[config.mk]
export PLATFORM = asap7
export DESIGN_NAME = stopwatch_tick_counter
export DESIGN_NICKNAME = d
export VERILOG_FILES = /design/src/rtl/stopwatch_pkg.sv /design/src/rtl/bcd_digit.sv /design/src/rtl/stopwatch_tick_counter.sv
export SDC_FILE = /design/constraint.sdc
export NUM_CORES = 1
export LEC_CHECK = 0
export ABC_AREA = 1
export BUFFER_PORTS_ARGS = -buffer_cell BUFx2_ASAP7_75t_R
export CAP_MARGIN = 20
export CORE_MARGIN = 0.75
export CORE_UTILIZATION = 45
export CORNER = BC
export CTS_CLUSTER_SIZE = 12
export DETAILED_ROUTE_END_ITERATION = 10
export PLACE_DENSITY = 0.64
export SKIP_CTS_REPAIR_TIMING = 1
export SLEW_MARGIN = 20
export SYNTH_ARGS = -nofsm -noshare
export SYNTH_HDL_FRONTEND = slang
export SYNTH_HIERARCHICAL = 1
export SYNTH_MINIMUM_KEEP_SIZE = 0
export SYNTH_SLANG_ARGS = --single-unit
[constraint.sdc]
# times in ps, capacitances in fF
create_clock -name clk -period 570 [get_ports clk]
set_input_delay 57 -clock clk [delete_from_list [all_inputs] [get_ports clk]]
set_output_delay 57 -clock clk [all_outputs]
set_load 2 [all_outputs]
[src/rtl/stopwatch_pkg.sv]
// Shared types and constants for the stopwatch tick counter.
// The saturation value is the packed BCD image of MAX_MIN:59.99.
package stopwatch_pkg;

   typedef enum logic [1:0] {
      IDLE   = 2'd0,
      RUN    = 2'd1,
      PAUSED = 2'd2,
      SAT    = 2'd3
   } sw_state_e;

   typedef logic [3:0] bcd_t;

   localparam bcd_t BCD_NINE     = 4'd9;
   localparam bcd_t SEC_TENS_MAX = 4'd5;

   // Packed as {min_tens, min_ones, sec_tens, sec_ones, cs_tens, cs_ones}.
   function automatic logic [23:0] sat_value(input int unsigned max_min);
      bcd_t tens;
      bcd_t ones;
      tens = bcd_t'(max_min / 10);
      ones = bcd_t'(max_min % 10);
      return {tens, ones, SEC_TENS_MAX, BCD_NINE, BCD_NINE, BCD_NINE};
   endfunction

endpackage

[src/rtl/bcd_digit.sv]
// One BCD digit counting 0..MOD-1; carry is combinational so six of these
// chain into a single-cycle ripple increment.
module bcd_digit
   import stopwatch_pkg::*;
#(
   parameter int unsigned MOD = 10
)
(
   input  logic clk,
   input  logic rst,
   input  logic clr,
   input  logic inc,
   output bcd_t digit,
   output logic carry
);

   localparam bcd_t LAST = bcd_t'(MOD - 1);

   assign carry = inc & (digit == LAST);

   always_ff @(posedge clk) begin
      if (rst || clr) begin
         digit <= '0;
      end else if (inc) begin
         digit <= (digit == LAST) ? '0 : digit + 4'd1;
      end
   end

endmodule

[src/rtl/stopwatch_tick_counter.sv]
// BCD stopwatch (mm:ss.cc) advanced by rising edges of the 10 ms divider wave,
// sampled as data on clk. Define STOPWATCH_LAP_EN to add the lap/snapshot display.
//
// state  | meaning
// IDLE   | digits zero, waiting for start_stop
// RUN    | counting on tick_pulse
// PAUSED | digits held, start_stop resumes
// SAT    | held at MAX_MIN:59.99, overflow high, only clear/rst leave
module stopwatch_tick_counter
   import stopwatch_pkg::*;
#(
   parameter int unsigned MAX_MIN = 99
)
(
   input  logic       clk,
   input  logic       rst,
   input  logic       tick_in,
   input  logic       start_stop,
   input  logic       clear,
`ifdef STOPWATCH_LAP_EN
   input  logic       lap,
   output logic       lap_active,
`endif
   output logic [7:0] cs_bcd,
   output logic [7:0] sec_bcd,
   output logic [7:0] min_bcd,
   output logic       running,
   output logic       overflow,
   output logic       tick_pulse
);

   localparam logic [23:0] SAT_VAL = sat_value(MAX_MIN);

   sw_state_e   state_q;
   sw_state_e   state_d;
   logic        tick_q;
   logic        tick_armed;
   logic        adv;
   logic        at_max;
   logic [23:0] live;
   logic [23:0] shown;

   bcd_t cs0, cs1, s0, s1, m0, m1;
   logic c_cs0, c_cs1, c_s0, c_s1, c_m0;
   logic min_tens_carry_unused;

   // tick_armed blocks the first sample after reset so a wave that is already
   // high when reset releases is not mistaken for a fresh rising edge.
   always_ff @(posedge clk) begin
      if (rst) begin
         tick_q     <= 1'b0;
         tick_armed <= 1'b0;
         tick_pulse <= 1'b0;
      end else begin
         tick_q     <= tick_in;
         tick_armed <= tick_armed | ~tick_in;
         tick_pulse <= tick_in & ~tick_q & tick_armed;
      end
   end

   always_ff @(posedge clk) begin
      if (rst) begin
         state_q  <= IDLE;
         running  <= 1'b0;
         overflow <= 1'b0;
      end else begin
         state_q  <= state_d;
         running  <= (state_d == RUN);
         overflow <= (state_d == SAT);
      end
   end

   always_comb begin
      state_d = state_q;
      adv     = 1'b0;
      case (state_q)
         IDLE: begin
            if (start_stop) state_d = RUN;
         end
         RUN: begin
            if (tick_pulse && at_max) begin
               state_d = SAT;
            end else begin
               adv = tick_pulse;
               if (start_stop) state_d = PAUSED;
            end
         end
         PAUSED: begin
            if (start_stop) state_d = RUN;
         end
         SAT: begin
            state_d = SAT;
         end
         default: begin
            state_d = IDLE;
         end
      endcase
      if (clear) begin
         state_d = IDLE;
         adv     = 1'b0;
      end
   end

   bcd_digit #(.MOD(10)) u_cs0 (
      .clk(clk), .rst(rst), .clr(clear), .inc(adv),   .digit(cs0), .carry(c_cs0)
   );
   bcd_digit #(.MOD(10)) u_cs1 (
      .clk(clk), .rst(rst), .clr(clear), .inc(c_cs0), .digit(cs1), .carry(c_cs1)
   );
   bcd_digit #(.MOD(10)) u_s0 (
      .clk(clk), .rst(rst), .clr(clear), .inc(c_cs1), .digit(s0),  .carry(c_s0)
   );
   bcd_digit #(.MOD(6)) u_s1 (
      .clk(clk), .rst(rst), .clr(clear), .inc(c_s0),  .digit(s1),  .carry(c_s1)
   );
   bcd_digit #(.MOD(10)) u_m0 (
      .clk(clk), .rst(rst), .clr(clear), .inc(c_s1),  .digit(m0),  .carry(c_m0)
   );
   // Saturation stops the count before minutes could ever pass MAX_MIN.
   bcd_digit #(.MOD(10)) u_m1 (
      .clk(clk), .rst(rst), .clr(clear), .inc(c_m0),  .digit(m1),  .carry(min_tens_carry_unused)
   );

   assign live   = {m1, m0, s1, s0, cs1, cs0};
   assign at_max = (live == SAT_VAL);

`ifdef STOPWATCH_LAP_EN
   logic [23:0] snap;

   always_ff @(posedge clk) begin
      if (rst) begin
         lap_active <= 1'b0;
         snap       <= '0;
      end else if (state_d != RUN) begin
         lap_active <= 1'b0;
      end else if (lap && state_q == RUN) begin
         lap_active <= ~lap_active;
         if (!lap_active) snap <= live;
      end
   end

   assign shown = lap_active ? snap : live;
`else
   assign shown = live;
`endif

   assign min_bcd = shown[23:16];
   assign sec_bcd = shown[15:8];
   assign cs_bcd  = shown[7:0];

endmodule

==> flow_metrics.env, run 1 <==
export IMPL_status="finished, final reports clean"
export IMPL_via_per_inst=5.46
export IMPL_nFillCells=413
export IMPL_postSynthCellCount=256
export IMPL_grt_use_total_pct=6.65
export IMPL_coreArea_sq_um=71.0
export IMPL_grt_max_degree=10
export IMPL_clk_pin_slew_ps=23
export IMPL_cts_tree="done"
export IMPL_synth_most_common_cell="NAND2x1"
export IMPL_synth_area_leaders="DFFHQNx1 (28%), NOR2x2 (13%), NAND2x2 (8.9%), NAND2x1 (8.9%), NOR2x1 (8.1%)"
export IMPL_path_max_fanout=5
export IMPL_yosysUniqueCellTypes=24
export IMPL_synthFlopType="DFFHQNx1"
export IMPL_p_leak_nw=22.9
export IMPL_hpwlAfterDp_um=415
export IMPL_die_h_um=10.0
export IMPL_pin_count=32
export IMPL_tightest_slew_ps=61.2
export IMPL_synthTopCellsByCount="NAND2x1 (33), DFFHQNx1 (31), NOR2x1 (30), NOR2x2 (30), INVx1 (26)"
export IMPL_hold_viol_final=0
export IMPL_hp_class="input pin to flip-flop"
export IMPL_cts_root_buf="BUFx2"
export IMPL_port_buffers=31
export IMPL_synth_async_reset_ratio_pct=0
export IMPL_setup_viol=0
export IMPL_fin_skew_ps=3.13
export IMPL_rows=31
export IMPL_critical_path_required_ps=608
export IMPL_synth_seq_cells=31
export IMPL_slew_violations=0
export IMPL_setup_tns_ps=0
export IMPL_initial_core_util_pct=45.9
export IMPL_routed_wl_um=480
export IMPL_clock_sinks=31
export IMPL_worstPathArrival_ps=430
export IMPL_endpoint_kind="flip-flop"
export IMPL_utilization_pct=52.6
export IMPL_cts_htree_levels=2
export IMPL_drc=0
export IMPL_clock_latency_ps=38
export IMPL_postSynthAreaPerCell_sq_um=0.127
export IMPL_n_antenna_cell=0
export IMPL_clockBufferDepth=2
export IMPL_first_pass_iters=2
export IMPL_cap_viol_max_count=0
export IMPL_p_per_area_nw_per_um2=3840
export IMPL_yosysTopAreaCell="DFFHQNx1"
export IMPL_grt_pass1_wl_um=836
export IMPL_grt_ovfl_total=0
export IMPL_fmax_mhz=2560
export IMPL_yosysWarnings=38
export IMPL_start_kind="flip-flop"
export IMPL_period_minus_slack_ps=391
export IMPL_avgRoutedWirePerCell_um=1.34
export IMPL_rsz0062_at_grt="false"
export IMPL_layout_drive_gt1_share_pct=43.7
export IMPL_place_gp_congestion=0.519
export IMPL_postLayoutSetupSlackWorst_ps=179
export IMPL_vias=1949
export IMPL_vdd_drop_max_uv=969
export IMPL_cts_buffers=5
export IMPL_drt_initial_drc_count=27
export IMPL_area_growth_pct=14.5
export IMPL_antenna_left=0
export IMPL_ys_seq_area_share_pct=27.7
export IMPL_path_class="flip-flop to flip-flop"
export IMPL_die_area_sq_um=100
export IMPL_synth_nets=261
export IMPL_synth_top_area_share_pct=27.7
export IMPL_first_global_vias=1914
export IMPL_die_x_um=10.0
export IMPL_slew_headroom_pct=80.9
export IMPL_netlist_area_sq_um=32.6
export IMPL_pre_cts_slack_ps=176
export IMPL_period_share_pct=68.6
export IMPL_final_nets=299
==> state kept, by name, summed over array words and instances (netlist names) <==
name / flops
tick_q: 1
u_m1/digit: 4
tick_pulse: 1
u_s1/digit: 4
u_cs0/digit: 4
tick_armed: 1
running: 1
u_s0/digit: 4
u_cs1/digit: 4
state_q: 2
overflow: 1
u_m0/digit: 4
==> layout make-up <==
type                            instances  area (sq um)  share of cell area (%)
Clock buffer                            8         0.671                    1.80
Inverter                               47          2.64                    7.07
Multi-Input combinational cell        178          20.9                    56.0
Sequential cell                        31          9.04                    24.2
Tap cell                               62          1.81                    4.84
Timing Repair Buffer                   31          2.26                    6.05
==> cell families (layout without fill, tap and decap cells) <==
| logic type | Yosys count | after routing | synth area share [%] |
|---|---|---|---|
| xor gates and xnor gates | 7 | 7 | 3.49 |
| and+or+nand+nor | 136 | 136 | 48.5 |
| AOI/OAI and AO/OA | 35 | 35 | 12.1 |
| DFF | 31 | 31 | 27.7 |
| buffers and inverters | 47 | 86 | 8.10 |
==> critical path: stages (launching register included) <==
cell and delay [ps]:
DFFHQNx1 52, INVx1 25, NOR2x1 13, AND3x4 21, NAND2x2 8, OA21x2 25
NAND2x2 15, NOR2x2 18, NAND2x2 18, NOR2x2 18, NAND2x2 18, NOR2x2 17
NAND2x2 19, NOR2x1 25, NAND2x2 20, NOR2x2 19, INVx1 16, OAI21x1 10
NAND3x1 18, NOR2x2 8
==> cells in the final DEF (no fill, tap or decap), drive strengths merged <==
cell type and instances:
INV 47, AO21 1, NOR2 60, AND4 1
NOR3 1, OR2 1, AOI21 7, BUF 39
DFFHQN 31, AND2 3, NAND2 53, XOR2 7
NAND3 8, AND3 9, OAI21 20, OA21 7
==> worst paths after layout <==
check | startpoint | end | slack, ps | cells after the start
setup / recovery | u_s1/digit[1]$_SDFFE_PP0P_ | u_m1/digit[1]$_SDFFE_PP0P_ | 179 | 19
hold / removal | tick_in | tick_q$_SDFF_PP0_ | 31 | 3
setup reg to reg | u_s1/digit[1]$_SDFFE_PP0P_ | u_m1/digit[1]$_SDFFE_PP0P_ | 179 | 19
hold reg to reg | tick_q$_SDFF_PP0_ | tick_pulse$_SDFF_PP0_ | 35 | 1
==> metrics by stage <==
stage          area [sq um]  hold WS [ps]  std cells  total power (W)
3_5_place_dp           36.7          34.6        349        0.0000953
6_report               37.3          30.7        357         0.000143
4_1_cts                37.3          30.1        357         0.000145
2_1_floorplan          32.6          33.9        256        0.0000928
5_1_grt                37.3          29.7        357         0.000148
3_3_place_gp           36.7          34.2        349        0.0000954
==> report_power, final <==
group          switching [W]  internal, W  leakage (nW)
Clock              0.0000291    0.0000224         0.435
Combinational     0.00000651   0.00000295          17.4
Sequential       0.000000399    0.0000821          5.10
Total              0.0000360     0.000107          22.9
==> per-layer routing <==
metal	share of wire, %	global-route usage [%]	up-vias	wire, um
M2	42	15.3	1016	203
M3	48	12.4	64	228
M5	3.8	2.39	0	18
M1	-	-	848	-
M7	0	0	-	0
M4	6.3	2.29	21	30
M6	0	0	0	0
Note: power is estimated with default switching activity, not from simulation.
==> run 2, diff against run 1 <==
--- a/config.mk
+++ b/config.mk
@@ -13,7 +13,7 @@
 export CORNER = BC
 export CTS_CLUSTER_SIZE = 12
 export DETAILED_ROUTE_END_ITERATION = 10
-export PLACE_DENSITY = 0.64
+export PLACE_DENSITY = 0.67
 export SKIP_CTS_REPAIR_TIMING = 1
 export SLEW_MARGIN = 20
 export SYNTH_ARGS = -nofsm -noshare
==> constraint.sdc (replaced) <==
# times in ps, capacitances in fF
create_clock -name clk -period 340 [get_ports clk]
set_input_delay 34 -clock clk [delete_from_list [all_inputs] [get_ports clk]]
set_output_delay 34 -clock clk [all_outputs]
set_load 2 [all_outputs]
==> run 2 against run 1 <==
Against the previous run:
- wire length is 2.5% higher
- design area grew 4.6%
- combinational power grew 68%
- critical path depth unchanged
- highest routed layer unchanged
==> flow_metrics.env, run 2 (same netlist as run 1, synthesis figures left out) <==
export IMPL_place_gp_congestion=0.544
export IMPL_cts_buffers=5
export IMPL_r2r_setup_slack_ps=16
export IMPL_die_h_um=10.0
export IMPL_rsz0062_at_grt="false"
export IMPL_cap_viol_max_count=0
export IMPL_utilization_pct=55.0
export IMPL_first_global_vias=2004
export IMPL_drc=0
export IMPL_die_x_um=10.0
export IMPL_cts_tree="done"
export IMPL_antenna_left=0
export IMPL_clock_latency_ps=37
export IMPL_slew_headroom_pct=87.7
export IMPL_fin_area_sq_um=39.0
export IMPL_postLayoutSetupSlackWorst_ps=16.4
export IMPL_start_kind="flip-flop"
export IMPL_first_pass_iters=4
export IMPL_slew_violations=0
export IMPL_grt_use_total_pct=6.78
export IMPL_status="finished, final reports clean"
export IMPL_r2r_end="u_m1/digit[1]$_SDFFE_PP0P_"
export IMPL_p_per_area_nw_per_um2=6150
export IMPL_reg2reg_depth=19
export IMPL_fmax_mhz=3090
export IMPL_coreArea_sq_um=71.0
export IMPL_avgRoutedWirePerCell_um=1.32
export IMPL_pre_cts_slack_ps=15.0
export IMPL_wl_m2_um=207
export IMPL_r2r_start="u_m0/digit[1]$_SDFFE_PP0P_"
export IMPL_min_delay_start="tick_in"
export IMPL_path_buf_inv=2
export IMPL_period_share_pct=95.2
export IMPL_die_area_sq_um=100
export IMPL_critical_path_top_delay_family="simple AND/OR/NAND/NOR gates"
export IMPL_path_max_fanout=5
export IMPL_drt_initial_drc_count=26
export IMPL_area_growth_pct=19.8
export IMPL_slowest_delay_ps=56
export IMPL_cts_root_buf="BUFx2"
export IMPL_period_minus_slack_ps=324
export IMPL_grt_max_degree=10
export IMPL_setup_viol=0
export IMPL_clock_sinks=31
export IMPL_dpl_cell_area_sq_um=38.4
export IMPL_cts_htree_levels=2
export IMPL_grt_ovfl_total=0
export IMPL_routed_wl_um=492
export IMPL_cpMaxStageDelayCell="DFFHQNx2"
export IMPL_hold_end="tick_q$_SDFF_PP0_"
export IMPL_routed_wl_m3_um=234
export IMPL_via_per_inst=5.40
export IMPL_hold_viol_final=0
export IMPL_clockBufferDepth=2
export IMPL_worstHoldPathCells=3
export IMPL_port_buffers=31
export IMPL_pin_count=32
export IMPL_p_leak_nw=25.9
export IMPL_initial_core_util_pct=45.9
export IMPL_hp_class="input pin to flip-flop"
export IMPL_grt_pass1_wl_um=856
export IMPL_wl_m4_um=30
export IMPL_critical_path_required_ps=379
export IMPL_final_common_cell="BUFx2"
export IMPL_fin_skew_ps=2.83
export IMPL_path_class="flip-flop to flip-flop"
export IMPL_clk_pin_slew_ps=23
export IMPL_layout_drive_gt1_share_pct=50.0
export IMPL_final_nets=316
export IMPL_crit_chain="INVx3 -> NOR2x1 -> AND3x4 -> NAND2x2 -> OA21x2 -> NAND2x2 -> NOR2x2 -> NAND2x2 -> NOR2x2 -> NAND2x2 -> NOR2x2 -> NAND2x2 -> NOR2x2 -> NAND2x2 -> NOR2x2 -> INVx2 -> OAI21x1 -> NAND3x1 -> NOR2x2"
export IMPL_tightest_slew_ps=39.5
export IMPL_mostFrequentLayoutCells="BUFx2 (37), NAND2x1 (32), NOR2x2 (31)"
export IMPL_worstPathArrival_ps=363
export IMPL_vdd_drop_max_uv=1370
export IMPL_rows=31
export IMPL_hpwlAfterDp_um=427
export IMPL_vias=2021
export IMPL_n_antenna_cell=0
export IMPL_endpoint_kind="flip-flop"
==> run 2: cell types whose count changed in the layout (fill, tap and decap cells not counted), sizes merged <==
cell,change
BUF,+17
==> run 2: per-stage QoR <==
step	std cells	hold slack (ps)	power [W]	setup TNS, ps
after floorplan	256	31.4	0.000156	-26.2
after global routing	374	7.38	0.000247	0
after detailed placement	366	35.2	0.000160	0
final	374	8.20	0.000240	0
after global placement	366	34.5	0.000160	0
after CTS	374	7.38	0.000241	0
==> run 2: layout make-up <==
class / instances / area (sq um)
sequential: 31 / 9.13
fill: 407 / 31.9
multi-input combinational: 178 / 21.0
inverter: 47 / 2.67
clock buffer: 8 / 0.671
tap: 62 / 1.81
timing repair buffer: 48 / 3.75
==> run 2: worst max-delay path by stage <==
stage,cells past startpoint,endpoint,slack (ps),from
5_1_grt,19,u_m1/digit[1]$_SDFFE_PP0P_,3,u_cs0/digit[3]$_SDFFE_PP0P_
2_1_floorplan,19,u_m1/digit[3]$_SDFFE_PP0P_,-8,u_m1/digit[0]$_SDFFE_PP0P_
6_report,19,u_m1/digit[1]$_SDFFE_PP0P_,16,u_m0/digit[1]$_SDFFE_PP0P_
3_5_place_dp,18,u_m1/digit[3]$_SDFFE_PP0P_,15,u_m0/digit[1]$_SDFFE_PP0P_
4_1_cts,19,u_m1/digit[1]$_SDFFE_PP0P_,17,u_m0/digit[1]$_SDFFE_PP0P_
3_3_place_gp,19,u_m1/digit[1]$_SDFFE_PP0P_,17,u_m1/digit[1]$_SDFFE_PP0P_
==> run 2: worst register-to-register path, delay by kind of cell (launching register included) <==
family | cells | stage delay (ps)
AO/OA/AOI/OAI | 2 | 35
buffers and inverters | 2 | 27
AND/OR/NAND/NOR | 15 | 208
flip-flops | 1 | 56
==> run 2: power breakdown <==
group	internal (W)	switching (W)	total [W]
clock network	0.0000376	0.0000486	0.0000861
registers	0.000138	0.000000669	0.000138
logic	0.00000495	0.0000109	0.0000159
==> run 2: layer usage <==
layer	global-route usage (%)	part of all wire [%]
M2	15.4	42
M7	0	0
M4	2.37	6.1
M3	12.9	48
M5	2.43	3.9
M6	0	0
==> run 3, diff against run 2 <==
--- a/config.mk
+++ b/config.mk
@@ -9,11 +9,11 @@
 export BUFFER_PORTS_ARGS = -buffer_cell BUFx2_ASAP7_75t_R
 export CAP_MARGIN = 20
 export CORE_MARGIN = 0.75
-export CORE_UTILIZATION = 45
+export CORE_UTILIZATION = 53
 export CORNER = BC
 export CTS_CLUSTER_SIZE = 12
 export DETAILED_ROUTE_END_ITERATION = 10
-export PLACE_DENSITY = 0.67
+export PLACE_DENSITY = 0.76
 export SKIP_CTS_REPAIR_TIMING = 1
 export SLEW_MARGIN = 20
 export SYNTH_ARGS = -nofsm -noshare
==> run 3 against run 2 <==
Against the previous run:
- clock-buffer cell count unchanged
- non-clock buffer count grew 1
- register-to-register slack about the same
- maximum frequency rose by 0.26%
- wire length down 4.1%
- first-iteration DRC count fell by 31%
- total power fell by 3.6%
- critical path depth grew 1
- flip-flop and latch count unchanged
- critical path type unchanged
==> flow_metrics.env, run 3 (same netlist as run 1, synthesis figures left out) <==
export IMPL_p_per_area_nw_per_um2=5960
export IMPL_first_pass_iters=3
export IMPL_rsz0062_at_grt="false"
export IMPL_endpoint_kind="flip-flop"
export IMPL_start_kind="flip-flop"
export IMPL_initial_core_util_pct=55.0
export IMPL_setup_tns_ps=0
export IMPL_final_common_cell="BUFx2"
export IMPL_cts_root_buf="BUFx2"
export IMPL_hpwlAfterDp_um=412
export IMPL_final_nets=317
export IMPL_clock_latency_ps=37
export IMPL_critical_path_required_ps=377
export IMPL_tightest_slew_ps=39.3
export IMPL_cap_viol_max_count=0
export IMPL_die_area_sq_um=87.3
export IMPL_path_max_fanout=5
export IMPL_vdd_drop_max_uv=1750
export IMPL_hold_viol_final=0
export IMPL_power_switching_w=0.0000579
export IMPL_mostFrequentLayoutCells="BUFx2 (39), NAND2x1 (32), NOR2x2 (31)"
export IMPL_die_h_um=9.34
export IMPL_final_cells=369
export IMPL_port_buffers=31
export IMPL_first_global_vias=2031
export IMPL_p_leak_nw=25.9
export IMPL_period_share_pct=94.9
export IMPL_worstPathArrival_ps=360
export IMPL_p_comb_share_pct=6.8
export IMPL_drc=0
export IMPL_clk_pin_slew_ps=22
export IMPL_path_class="flip-flop to flip-flop"
export IMPL_die_x_um=9.34
export IMPL_seqPwrFrac_pct=59.7
export IMPL_grt_ovfl_total=0
export IMPL_hp_class="input pin to flip-flop"
export IMPL_fmax_mhz=3100
export IMPL_grt_use_total_pct=7.41
export IMPL_pin_count=32
export IMPL_cts_buffers=5
export IMPL_place_inst=361
export IMPL_place_gp_congestion=0.556
export IMPL_grt_max_degree=10
export IMPL_area_growth_pct=19.3
export IMPL_p_clk_share_pct=33.4
export IMPL_vias=2056
export IMPL_status="finished, final reports clean"
export IMPL_cts_tree="done"
export IMPL_grt_pass1_wl_um=832
export IMPL_fin_skew_ps=3.55
export IMPL_cellInternalPower_w=0.000174
export IMPL_clockBufferDepth=2
export IMPL_setup_viol=0
export IMPL_drt_initial_drc_count=18
export IMPL_antenna_left=0
export IMPL_cts_htree_levels=2
export IMPL_via_per_inst=5.57
export IMPL_rows=28
export IMPL_swShare_pct=25.0
export IMPL_coreArea_sq_um=59.2
export IMPL_r2r_setup_slack_ps=17
export IMPL_clock_sinks=31
export IMPL_avgRoutedWirePerCell_um=1.28
export IMPL_n_antenna_cell=0
export IMPL_period_minus_slack_ps=323
export IMPL_layout_drive_gt1_share_pct=50.2
export IMPL_utilization_pct=65.7
export IMPL_slew_violations=0
export IMPL_slew_headroom_pct=87.7
export IMPL_routed_wl_um=472
-- run 3: cell count changes in the layout (fill, tap and decap cells not counted) --
cell and delta:
BUFx2 +2, BUFx4f -2, BUFx3 +1
-- run 3: final cells by class --
type                            instances  area [sq um]
Fill cell                             321          20.3
Sequential cell                        31          9.13
Multi-Input combinational cell        178          21.0
Inverter                               47          2.67
Timing Repair Buffer                   49          3.83
Tap cell                               56          1.63
Clock buffer                            8         0.583
-- run 3: path summary, 6_finish.rpt --
kind	depth (start not counted)	from	to
setup / recovery	20	u_cs0/digit[2]$_SDFFE_PP0P_	u_m1/digit[1]$_SDFFE_PP0P_
hold / removal	3	tick_in	tick_q$_SDFF_PP0_
setup reg to reg	20	u_cs0/digit[2]$_SDFFE_PP0P_	u_m1/digit[1]$_SDFFE_PP0P_
hold reg to reg	1	tick_q$_SDFF_PP0_	tick_pulse$_SDFF_PP0_
-- run 3: power groups by stage --
stage	sequential (W)	clock (W)	combinational [W]
2_1_floorplan	0.000144	0	0.0000118
3_3_place_gp	0.000144	0	0.0000159
3_5_place_dp	0.000144	0	0.0000159
4_1_cts	0.000138	0.0000788	0.0000159
5_1_grt	0.000138	0.0000833	0.0000167
6_report	0.000138	0.0000774	0.0000158
-- run 3: per-layer routing --
layer  routed length, um  track usage, %  part of all wire (%)
M6                     0               0                     0
M2                   198            16.0                    42
M4                    29            2.49                   6.1
M3                   227            14.9                    48
M5                    16            2.65                   3.4
M7                     0               0                     0
-- run 3: metrics by stage --
stage	power, W	setup WS (ps)	instance area (sq um)	hold WS (ps)
after floorplan	0.000156	-8.41	32.8	31.4
after global placement	0.000160	19.2	38.3	34.5
final	0.000232	17.2	38.9	9.01
after CTS	0.000233	16.5	38.9	7.45
after global routing	0.000238	2.57	38.9	7.88
after detailed placement	0.000160	14.5	38.3	34.8
-- run 3: worst max-delay path, cell delays in order (launching register included) --
cell	delay (ps)
DFFHQNx1	53
INVx2	19
NOR2x2	11
NAND2x2	8
NOR2x2	8
NAND2x2	8
OA21x2	25
NAND2x2	14
NOR2x2	11
NAND2x2	12
NOR2x2	11
NAND2x2	12
NOR2x2	11
NAND2x2	16
NOR2x2	18
NAND2x2	15
NOR2x2	20
INVx2	12
OAI21x1	9
NAND3x1	15
NOR2x2	8
